File: src/rtl/mem_arbiter.sv
// mem_arbiter: round-robin arbiter of per-processor read/write requests onto one 128-bit single-port memory
module mem_arbiter #(
   parameter int PROC_COUNT = 4,
   parameter int ADDR_W     = 32
) (
   input  logic                  i_clk,
   input  logic                  i_rstn,
   input  logic [PROC_COUNT-1:0] i_req_rd,
   input  logic [PROC_COUNT-1:0] i_req_wr,
   input  logic [ADDR_W-1:0]     i_addr [PROC_COUNT],
   input  logic [127:0]          i_data [PROC_COUNT],
   input  logic [2:0]            i_wr_size [PROC_COUNT],
   output logic [PROC_COUNT-1:0] o_grant_rd,
   output logic [PROC_COUNT-1:0] o_grant_wr,
   output logic [PROC_COUNT-1:0] o_valid,
   output logic [127:0]          o_data,
   output logic                  o_busy,
   output logic                  o_mem_en,
   output logic                  o_mem_we,
   output logic [ADDR_W-1:0]     o_mem_addr,
   output logic [127:0]          o_mem_wdata,
   output logic [15:0]           o_mem_wstrb,
   input  logic [127:0]          i_mem_rdata,
   input  logic                  i_mem_rvalid
);
   localparam int IW = (PROC_COUNT > 1) ? $clog2(PROC_COUNT) : 1;
   typedef enum logic [1:0] {IDLE, RD_WAIT, WR_DONE} state_t;
   state_t                r_state;
   logic [IW-1:0]         r_ptr, r_idx;
   logic [PROC_COUNT-1:0] w_req, w_onehot, w_vld_oh;
   logic                  w_found, w_wr, w_size_ok;
   logic [IW-1:0]         w_idx;
   logic [2:0]            w_size;
   logic [15:0]           w_strb;
   assign w_req = i_req_rd | i_req_wr;
   // lowest requester at or above the pointer wins, else lowest below it
   always_comb begin
      w_idx = '0;
      for (int j = PROC_COUNT - 1; j >= 0; j--)
         if (w_req[j] && IW'(j) < r_ptr) w_idx = IW'(j);
      for (int j = PROC_COUNT - 1; j >= 0; j--)
         if (w_req[j] && IW'(j) >= r_ptr) w_idx = IW'(j);
   end
   assign w_found   = |w_req;
   assign w_wr      = i_req_wr[w_idx];
   assign w_size    = i_wr_size[w_idx];
   assign w_size_ok = (w_size != 3'd0) && (w_size <= 3'd4);
   assign w_strb    = (w_size == 3'd1) ? 16'h000F :
                      (w_size == 3'd2) ? 16'h00FF :
                      (w_size == 3'd3) ? 16'h0FFF : 16'hFFFF;
   assign w_onehot  = {{(PROC_COUNT-1){1'b0}}, 1'b1} << w_idx;
   assign w_vld_oh  = {{(PROC_COUNT-1){1'b0}}, 1'b1} << r_idx;
   assign o_busy    = (r_state != IDLE);
   always_ff @(posedge i_clk or negedge i_rstn) begin
      if (!i_rstn) begin
         r_state     <= IDLE;
         r_ptr       <= '0;
         r_idx       <= '0;
         o_grant_rd  <= '0;
         o_grant_wr  <= '0;
         o_valid     <= '0;
         o_data      <= '0;
         o_mem_en    <= 1'b0;
         o_mem_we    <= 1'b0;
         o_mem_addr  <= '0;
         o_mem_wdata <= '0;
         o_mem_wstrb <= '0;
      end else begin
         o_grant_rd <= '0;
         o_grant_wr <= '0;
         o_valid    <= '0;
         o_mem_en   <= 1'b0;
         case (r_state)
            IDLE: if (w_found) begin
               o_mem_we   <= w_wr;
               o_mem_addr <= i_addr[w_idx];
               r_idx      <= w_idx;
               r_ptr      <= (w_idx == IW'(PROC_COUNT - 1)) ? '0 : w_idx + 1'b1;
               if (w_wr) begin
                  o_grant_wr  <= w_onehot;
                  o_mem_en    <= w_size_ok;
                  o_mem_wdata <= i_data[w_idx];
                  o_mem_wstrb <= w_size_ok ? w_strb : 16'h0000;
                  r_state     <= WR_DONE;
               end else begin
                  o_grant_rd <= w_onehot;
                  o_mem_en   <= 1'b1;
                  r_state    <= RD_WAIT;
               end
            end
            RD_WAIT: if (i_mem_rvalid) begin
               o_data  <= i_mem_rdata;
               o_valid <= w_vld_oh;
               r_state <= IDLE;
            end
            default: r_state <= IDLE;
         endcase
      end
   end
endmodule
File: config.mk
export PLATFORM = ihp-sg13g2
export DESIGN_NAME = mem_arbiter
export DESIGN_NICKNAME = d
export VERILOG_FILES = /design/src/rtl/mem_arbiter.sv
export SDC_FILE = /design/constraint.sdc
export NUM_CORES = 1
export LEC_CHECK = 0
export BUFFER_PORTS_ARGS = -buffer_cell sg13g2_buf_4
export CAP_MARGIN = 5
export CORE_AREA = 18 18 358 361
export DETAILED_ROUTE_END_ITERATION = 16
export DIE_AREA = 0 0 376 379
export PLACE_DENSITY_LB_ADDON = 0.3
export SYNTH_ARGS = -nofsm -noshare
export SYNTH_HDL_FRONTEND = slang
export SYNTH_SLANG_ARGS = --single-unit
File: constraint.sdc
create_clock -name i_clk -period 2.4 [get_ports i_clk]
set_input_delay 0.12 -clock i_clk [delete_from_list [all_inputs] [get_ports i_clk]]
set_output_delay 0.12 -clock i_clk [all_outputs]
set_load 0.02 [all_outputs]
==> results.toml, run 1 <==
[outcome]
status = "completed"

[global_routing]
grt_max_degree = 9
antenna_found_initial = 0
grt_pass1_vias = 19000
track_usage_pct = 11.6
grt_remaining_overflow = 0
grt_pass1_wl_um = 179000

[layout]
area_delta_synth_final_pct = 64.7
final_cell_area_mm2 = 0.0523
antenna_cells = 0
final_nets = 3808
drive_gt1_share_pct = 39.8
layout.cells.non_filler = 3016

[timing]
tightestPinTransition_ns = 0.355
fin_crit_sh_pct = 90.5
tns_ns = 0
slew_violations = 0
rsz0062_at_grt = "no"
finalSetupViolations = 0
skew_ns = 0.00593
drv_fanout = 0
slew_headroom_pct = 85.9
fin_crit_ns = 2.17
fin_hold_ws_ns = 0.0489
final_hold_viol_count = 0
timing.fmax_mhz = 460

[worst_setup_path]
crit_type = "input pin to flop"
cp.required_ns = 2.55
critPathMaxFanout = 8
crit_arrival_ns = 2.33
r2r_slack_ns = 0.43
worstRegToRegCells = 9
reg2reg_to = "o_mem_wdata[83]"
end_kind = "flop"
reg2reg_from = "r_ptr[1]"
critPathLaunchType = "input pin"

[yosys]
synth_compound_area_share_pct = 9.40
synth_fp_nets = 2420
ys_seq_area_share_pct = 48.1
yosys.area_share.simple_pct = 8.80
synth_ff_type = "dfrbpq_1"
yosysUniqueCellTypes = 27
syn_area_per_cell_um2 = 19.5
synth_comb_area_leader = "multiplexers"
yosys_warnings = 1
synth_xor_area_share_pct = 0.0457
synth-seq-cells = 312
synthMuxAreaShare_pct = 27.5
netlist_area_mm2 = 0.0318
synth_cells = 1629

[power]
p_leak_nw = 4490
p_switching_mw = 9.97
combPwrFrac_pct = 47.8
peakVddDrop_mv = 9.35
powerDensity_mw_per_mm2 = 599
seqPwrFrac_pct = 37.6
p_sw_share_pct = 31.8
power_frac_clock_pct = 14.6
p_int_mw = 21.3

[drt]
viasPerCell = 5.82
postRouteAntennaNets = 0
drtIter0Drc = 988
drt-wirelength-per-cell_um = 44.0
wirelength_um = 133000
drc = 0
drtPass1Iterations = 4
vias = 17600

[clock_network]
cts_tree = "built"
cts-hold-fix-buffers = 117
postCtsSetupRepairBufs = 0
clock-sinks = 312
cts_root_buffer = "buf_16"
post_cts_resized = 0
path_clk_slew_ns = 0.02
cts_made_buffers = 48
htreeDepth = 3
clockBufferDepth = 3
clkLatencyLatePin_ns = 0.28

[placement]
gp_congestion = 0.679
dpl.cell_count = 2842
io_buffers = 1109
postPlaceCellArea_mm2 = 0.0480
dpl.hpwl_um = 115000

[floorplan]
fp-row-count = 90
die_area_mm2 = 0.143
core_mm2 = 0.115
io_pins = 1110
tapCellCount = 0
start_util_pct = 27.5
die_w_um = 376
die_h_um = 379

[min_path]
holdPathStages = 2
hold_class = "input pin to flop"
hold_end = "o_data[93]"
min_from = "i_mem_rdata[93]"

[job]
maxCapViolations = 0
-- Yosys cell counts (13+ instances only) --
cell type	count	area, um^2
buf_2	41	372
nand2_1	98	711
buf_8	13	307
buf_4	21	305
buf_1	65	472
a21oi_1	165	1500
dfrbpq_1	312	15300
mux2_1	482	8750
nand2b_1	104	943
o21ai_1	145	1320
inv_1	14	76.2
nor2_1	110	798
-- metal layers --
metal | GRT usage, % | vias to the layer above | wire (um)
Metal2 | 27.9 | 8513 | 68800
Metal1 | - | 8709 | -
Metal3 | 19.3 | 338 | 60700
Metal5 | 0 | - | 41
Metal4 | 0.270 | 5 | 2980
-- power by group through the flow --
stage / logic (mW) / clock network, mW / registers (mW)
global route: 16.0 / 4.80 / 12.0
global placement: 14.7 / 0 / 11.7
CTS: 15.0 / 4.61 / 11.8
detailed placement: 14.8 / 0 / 11.8
finish: 15.0 / 4.57 / 11.8
floorplan: 7.57 / 0 / 12.8
-- registers in the layout, indices dropped and copies added, names as in the netlist --
register / count
o_mem_addr: 32
o_valid: 4
o_grant_rd: 4
o_mem_wdata: 128
o_mem_wstrb: 4
o_data: 128
r_ptr: 2
r_state: 2
r_idx: 2
o_grant_wr: 4
o_mem_we: 1
o_mem_en: 1
-- worst max-delay path by stage --
stage	slack, ns	endpoint	cells past startpoint	startpoint
6_report	0.23	o_mem_wdata[83]	11	i_req_wr[2]
5_1_grt	0.09	o_mem_wdata[83]	11	i_req_wr[2]
4_1_cts	0.25	o_mem_wdata[83]	11	i_req_wr[2]
3_5_place_dp	0.34	o_mem_wdata[83]	10	i_req_wr[2]
3_3_place_gp	0.42	o_mem_wdata[83]	10	i_req_wr[2]
2_1_floorplan	0.90	o_mem_wdata[100]	13	i_req_wr[0]
-- per-stage QoR --
stage / utilization [%] / power (mW) / setup WS (ns)
after CTS: 45.2 / 31.4 / 0.254
after detailed placement: 41.6 / 26.6 / 0.340
after global placement: 41.6 / 26.5 / 0.418
after global routing: 45.3 / 32.8 / 0.0882
final: 45.3 / 31.3 / 0.228
after floorplan: - / 20.4 / 0.898
-- cell families after synthesis --
group / count (synthesis)
flops: 312
simple gates: 348
mux: 482
xor+xnor: 1
buf+inv: 163
compound gates: 323
-- placed cells by master (no fill, tap or decap), drive strengths merged, types with 6 or more instances in the layout --
cell type / Yosys / final
a21oi: 168 / 168
buf: 149 / 1411
dfrbpq: 312 / 312
dlygate4sd3: 0 / 125
inv: 14 / 14
mux2: 482 / 482
nand2: 99 / 99
nand2b: 104 / 104
nor2: 112 / 112
nor2b: 6 / 6
nor3: 10 / 10
o21ai: 145 / 145
-- cell type report --
class,count,area [um^2]
repair buffers,1487,20200
clock buffers,49,2220
fillers,6592,63100
inverters,14,76.2
flip-flops and latches,312,15300
multi-input cells,1154,14500
-- critical path, cell delays in order --
cell	delay (ns)
dlygate4sd3_1	0.37
buf_4	0.11
or2_1	0.14
nand3_1	0.14
a221oi_1	0.23
buf_1	0.22
buf_8	0.13
buf_1	0.23
buf_1	0.27
mux2_1	0.23
mux2_1	0.12
(Power assumes the default switching activity.)
==> inputs of run 2 (changes only) <==
--- a/config.mk
+++ b/config.mk
@@ -11,6 +11,7 @@
 export DETAILED_ROUTE_END_ITERATION = 16
 export DIE_AREA = 0 0 376 379
 export PLACE_DENSITY_LB_ADDON = 0.3
+export RECOVER_POWER = 100
 export SYNTH_ARGS = -nofsm -noshare
 export SYNTH_HDL_FRONTEND = slang
 export SYNTH_SLANG_ARGS = --single-unit
==> run 2 against run 1 <==
Die area is the same; first-iteration DRC count up 7.7%; clock skew is essentially flat; hold slack better by 0.00090 ns; design area decreased by 4.6%; sequential power about the same; combinational power shrank 11%; maximum frequency shrank 2.0%; cell count stayed put; total power is 5.7% lower; critical path type unchanged; largest cell class unchanged.
==> results.toml, run 2 (synthesis gave the netlist of run 1 again) <==
[min_path]
min_from = "i_mem_rdata[93]"
holdPathStages = 2
hold_end = "o_data[93]"
hold_class = "input pin to flop"

[layout]
top_regs = "o_data: 128 flops, o_mem_wdata: 128 flops, o_mem_addr: 32 flops"
area_delta_synth_final_pct = 57.2
drive_gt1_share_pct = 28.6
layout_commonest_cell = "buf_4"
final.fill_count = 6840
final_nets = 3808
antenna_cells = 0
layout_common_cells = "buf_4, buf_1, mux2_1, dfrbpq_1, a21oi_1"

[drt]
routedLengthmetal2_um = 68800
postRouteAntennaNets = 0
drt-wirelength-per-cell_um = 44.0
vias = 17600
drtPass1Iterations = 4
viasPerCell = 5.84
wl_metal4_um = 3060
drtIter0Drc = 1064
route.metal3.wl_um = 60900
drc = 0
wirelength_um = 133000

[global_routing]
antenna_found_initial = 0
grt_remaining_overflow = 0
grt_max_degree = 9
track_usage_pct = 11.6
grt_pass1_vias = 19000
grt_pass1_wl_um = 179000

[power]
p_total_mw = 29.5
peakVddDrop_mv = 9.24
powerDensity_mw_per_mm2 = 592
p_leak_nw = 4560

[clock_network]
cts_tree = "built"
postCtsSetupRepairBufs = 0
clkLatencyLatePin_ns = 0.28
htreeDepth = 3
clockBufferDepth = 3
path_clk_slew_ns = 0.02
clock-sinks = 312
cts_root_buffer = "buf_16"
cts_made_buffers = 48

[worst_setup_path]
cpMostUsedCell = "buf_1"
crit_type = "input pin to flop"
critPathMaxFanout = 8
cp.required_ns = 2.55
critPathLaunchType = "input pin"
reg2reg_to = "o_mem_wdata[118]"
max_stage_delay_ns = 0.38
slowest_stage = "dlygate4sd3_1"
worstRegToRegCells = 12
reg2reg_from = "r_ptr[0]"
crit_arrival_ns = 2.37
end_kind = "flop"
path_cells = "dlygate4sd3_1 > buf_1 > or2_1 > o21ai_1 > and3_1 > buf_2 > buf_8 > buf_1 > buf_1 > nand2b_1 > o21ai_1 > a21oi_1 > mux2_1"
r2r_slack_ns = 0.41

[timing]
finalSetupViolations = 0
fin_crit_sh_pct = 92.3
drv_fanout = 0
timing.fmax_mhz = 451
slew_headroom_pct = 86.2
rsz0062_at_grt = "no"
slew_violations = 0
tns_ns = 0
fin_crit_ns = 2.22
skew_ns = 0.00602
final_hold_viol_count = 0
tightestPinTransition_ns = 0.345

[floorplan]
start_util_pct = 27.5
die_w_um = 376
die_area_mm2 = 0.143
io_pins = 1110
tapCellCount = 0
core_mm2 = 0.115
fp-row-count = 90
die_h_um = 379

[placement]
io_buffers = 1109
dpl.hpwl_um = 115000
gp_congestion = 0.679

[outcome]
status = "completed"

[job]
maxCapViolations = 0
==> run 2: cell count changes in the layout (fill, tap and decap cells not counted) <==
cell     delta
buf_8       -1
buf_2      -16
a21oi_1     +1
buf_1     +338
buf_4     -321
a21oi_2     -1
==> run 2: where the power goes <==
part | internal (mW) | total, mW | switching [mW]
clock network | 2.97 | 4.57 | 1.60
registers | 10.7 | 11.6 | 0.956
logic | 6.09 | 13.3 | 7.25
total | 19.7 | 29.5 | 9.80
==> run 2: worst max path at each step <==
stage	from	to	slack, ns	cells past startpoint
CTS	i_req_wr[2]	o_mem_wdata[83]	0.25	11
detailed placement	i_req_wr[2]	o_mem_wdata[83]	0.34	10
floorplan	i_req_wr[0]	o_mem_wdata[100]	0.90	13
global route	i_req_wr[2]	o_mem_wdata[80]	0.06	12
global placement	i_req_wr[2]	o_mem_wdata[83]	0.42	10
finish	i_req_wr[2]	o_mem_wdata[18]	0.18	13
==> run 2: per-stage QoR <==
step / hold slack, ns / util, % / cell area, um^2 / worst slack [ns] / instances
4_1_cts: 0.000585 / 45.2 / 52200 / 0.254 / 3008
3_3_place_gp: 0.265 / 41.6 / 48000 / 0.418 / 2842
6_report: 0.0499 / 43.2 / 49900 / 0.184 / 3016
5_1_grt: 0.000237 / 43.2 / 49900 / 0.0573 / 3016
3_5_place_dp: 0.274 / 41.6 / 48000 / 0.340 / 2842
2_1_floorplan: 0.179 / - / 31800 / 0.898 / 1629
==> run 2: final cells by class <==
| cell class | count | area, um^2 | share of cell area [%] |
|---|---|---|---|
| Inverter | 14 | 76.2 | 0.153 |
| Multi-Input combinational cell | 1154 | 14500 | 29.1 |
| Clock buffer | 49 | 2220 | 4.45 |
| Timing Repair Buffer | 1487 | 17800 | 35.7 |
| Sequential cell | 312 | 15300 | 30.6 |
==> run 2: repair_timing <==
item,4_1_cts,5_1_grt
hold endpoints to repair,118,8
hold buffers,117,8
resized for setup,0,0
==> run 2: layer usage <==
| metal | track usage, % | vias to the layer above | share of wire, % |
|---|---|---|---|
| Metal3 | 19.3 | 373 | 46 |
| Metal2 | 27.9 | 8535 | 52 |
| Metal5 | 0 | - | 0 |
| Metal1 | - | 8715 | - |
| Metal4 | 0.270 | 0 | 2.3 |
==> run 2: critical path, delay by kind of cell <==
kind | cells | cell delay [ns]
simple gates | 3 | 0.54
buf+inv | 6 | 1.21
compound gates | 3 | 0.34
mux | 1 | 0.14
==> inputs of run 3 (changes only) <==
--- a/config.mk
+++ b/config.mk
@@ -7,9 +7,9 @@
 export LEC_CHECK = 0
 export BUFFER_PORTS_ARGS = -buffer_cell sg13g2_buf_4
 export CAP_MARGIN = 5
-export CORE_AREA = 18 18 358 361
+export CORE_AREA = 20 20 360 363
 export DETAILED_ROUTE_END_ITERATION = 16
-export DIE_AREA = 0 0 376 379
+export DIE_AREA = 0 0 380 383
 export PLACE_DENSITY_LB_ADDON = 0.3
 export RECOVER_POWER = 100
 export SYNTH_ARGS = -nofsm -noshare
==> run 3 against run 2 <==
First-iteration DRC count decreased by 16%; design area about the same; sequential cell count is the same; register-to-register slack lost 0.06 ns; combinational power is essentially flat; non-clock buffer count down 1; routed wire length up 0.20%; clock skew increased by 0.0052 ns.
==> results.toml, run 3 (synthesis gave the netlist of run 1 again) <==
[global_routing]
grt_pass1_vias = 19000
antenna_found_initial = 0
grt_pass1_wl_um = 177000
grt_remaining_overflow = 0
track_usage_pct = 11.2
grt_max_degree = 9

[drt]
drc = 0
drtIter0Drc = 893
wirelength_um = 133000
drtPass1Iterations = 5
viasPerCell = 5.83
vias = 17600
drt-wirelength-per-cell_um = 44.1
postRouteAntennaNets = 0

[floorplan]
die_h_um = 383
tapCellCount = 0
die_w_um = 380
start_util_pct = 27.5
io_pins = 1110
fp-row-count = 90
core_mm2 = 0.116
die_area_mm2 = 0.146

[layout]
final.fill_count = 6822
area_delta_synth_final_pct = 57.3
drive_gt1_share_pct = 28.6
layout_common_cells = "buf_4, buf_1, mux2_1, dfrbpq_1, a21oi_1"
final_nets = 3807
antenna_cells = 0
layout_commonest_cell = "buf_4"
top_regs = "o_data: 128 flops, o_mem_wdata: 128 flops, o_mem_addr: 32 flops"
layout.cells.non_filler = 3015

[worst_setup_path]
crit_type = "input pin to flop"
worstRegToRegCells = 11
reg2reg_to = "o_mem_wdata[124]"
critPathLaunchType = "input pin"
end_kind = "flop"
reg2reg_from = "r_ptr[1]"
critPathMaxFanout = 8
crit_arrival_ns = 2.44
cp.required_ns = 2.56
r2r_slack_ns = 0.35

[power]
p_leak_nw = 4570
powerDensity_mw_per_mm2 = 591
p_total_mw = 29.5
peakVddDrop_mv = 7.67

[timing]
slew_headroom_pct = 79.8
drv_fanout = 0
finalSetupViolations = 0
fin_hold_ws_ns = 0.0764
tns_ns = 0
skew_ns = 0.0112
rsz0062_at_grt = "no"
fin_crit_ns = 2.28
tightestPinTransition_ns = 0.506
timing.fmax_mhz = 438
fin_crit_sh_pct = 95.0
slew_violations = 0
final_hold_viol_count = 0

[min_path]
min_from = "i_mem_rvalid"
holdPathStages = 3
hold_end = "r_state[0]"
hold_class = "input pin to flop"

[clock_network]
post_cts_resized = 0
clkLatencyLatePin_ns = 0.29
cts_root_buffer = "buf_16"
postCtsSetupRepairBufs = 0
htreeDepth = 3
cts_made_buffers = 48
cts-hold-fix-buffers = 123
clockBufferDepth = 3
path_clk_slew_ns = 0.02
cts_tree = "built"
clock-sinks = 312

[placement]
dpl.cell_count = 2835
dpl.hpwl_um = 113000
io_buffers = 1109
gp_congestion = 0.659

[job]
maxCapViolations = 0

[outcome]
status = "completed"
[run 3: cell count changes in the layout (fill, tap and decap cells not counted), sizes merged]
cell	delta
buf	-7
dlygate4sd3	+6
[run 3: stage by stage]
step | setup WS, ns | util [%] | area, um^2
after CTS | 0.235 | 45.2 | 52200
after global placement | 0.350 | 41.5 | 48000
after global routing | 0.0110 | 43.2 | 50000
after detailed placement | 0.308 | 41.5 | 48000
after floorplan | 0.898 | - | 31800
final | 0.119 | 43.2 | 50000
[run 3: layout make-up]
| type | instances | area (um^2) | share of cell area [%] |
|---|---|---|---|
| clock buffer | 49 | 2220 | 4.45 |
| inverter | 14 | 76.2 | 0.153 |
| multi-input combinational | 1154 | 14500 | 29.1 |
| sequential | 312 | 15300 | 30.6 |
| timing repair buffer | 1486 | 17800 | 35.7 |
[run 3: worst max-delay path: stages]
cell,delay [ns]
dlygate4sd3_1,0.39
buf_4,0.10
or2_1,0.17
o21ai_1,0.16
and3_1,0.26
buf_1,0.24
buf_1,0.20
buf_1,0.19
buf_1,0.19
nand2b_1,0.08
o21ai_1,0.10
a21oi_1,0.11
mux2_1,0.12
[run 3: how the worst max path moves through the flow]
stage / startpoint / to / slack [ns] / depth (start not counted)
2_1_floorplan: i_req_wr[0] / o_mem_wdata[100] / 0.90 / 13
3_3_place_gp: i_req_wr[2] / o_mem_wdata[26] / 0.35 / 11
3_5_place_dp: i_req_wr[2] / o_mem_wdata[18] / 0.31 / 11
4_1_cts: i_req_wr[2] / o_mem_wdata[26] / 0.24 / 12
5_1_grt: i_req_wr[2] / o_mem_wdata[86] / 0.01 / 12
6_report: i_req_wr[2] / o_mem_wdata[124] / 0.12 / 13
[run 3: routing by layer]
layer   GRT usage, %  wire, um  vias to the layer above
Metal5             0         0                        -
Metal4         0.234      3140                        0
Metal3          18.8     61000                      370
Metal2          26.5     68900                     8512
Metal1             -         -                     8705
[run 3: report_power, final]
| part | internal, mW | switching [mW] |
|---|---|---|
| clock network | 2.97 | 1.64 |
| registers | 10.7 | 0.931 |
| logic | 6.07 | 7.24 |
| total | 19.7 | 9.81 |
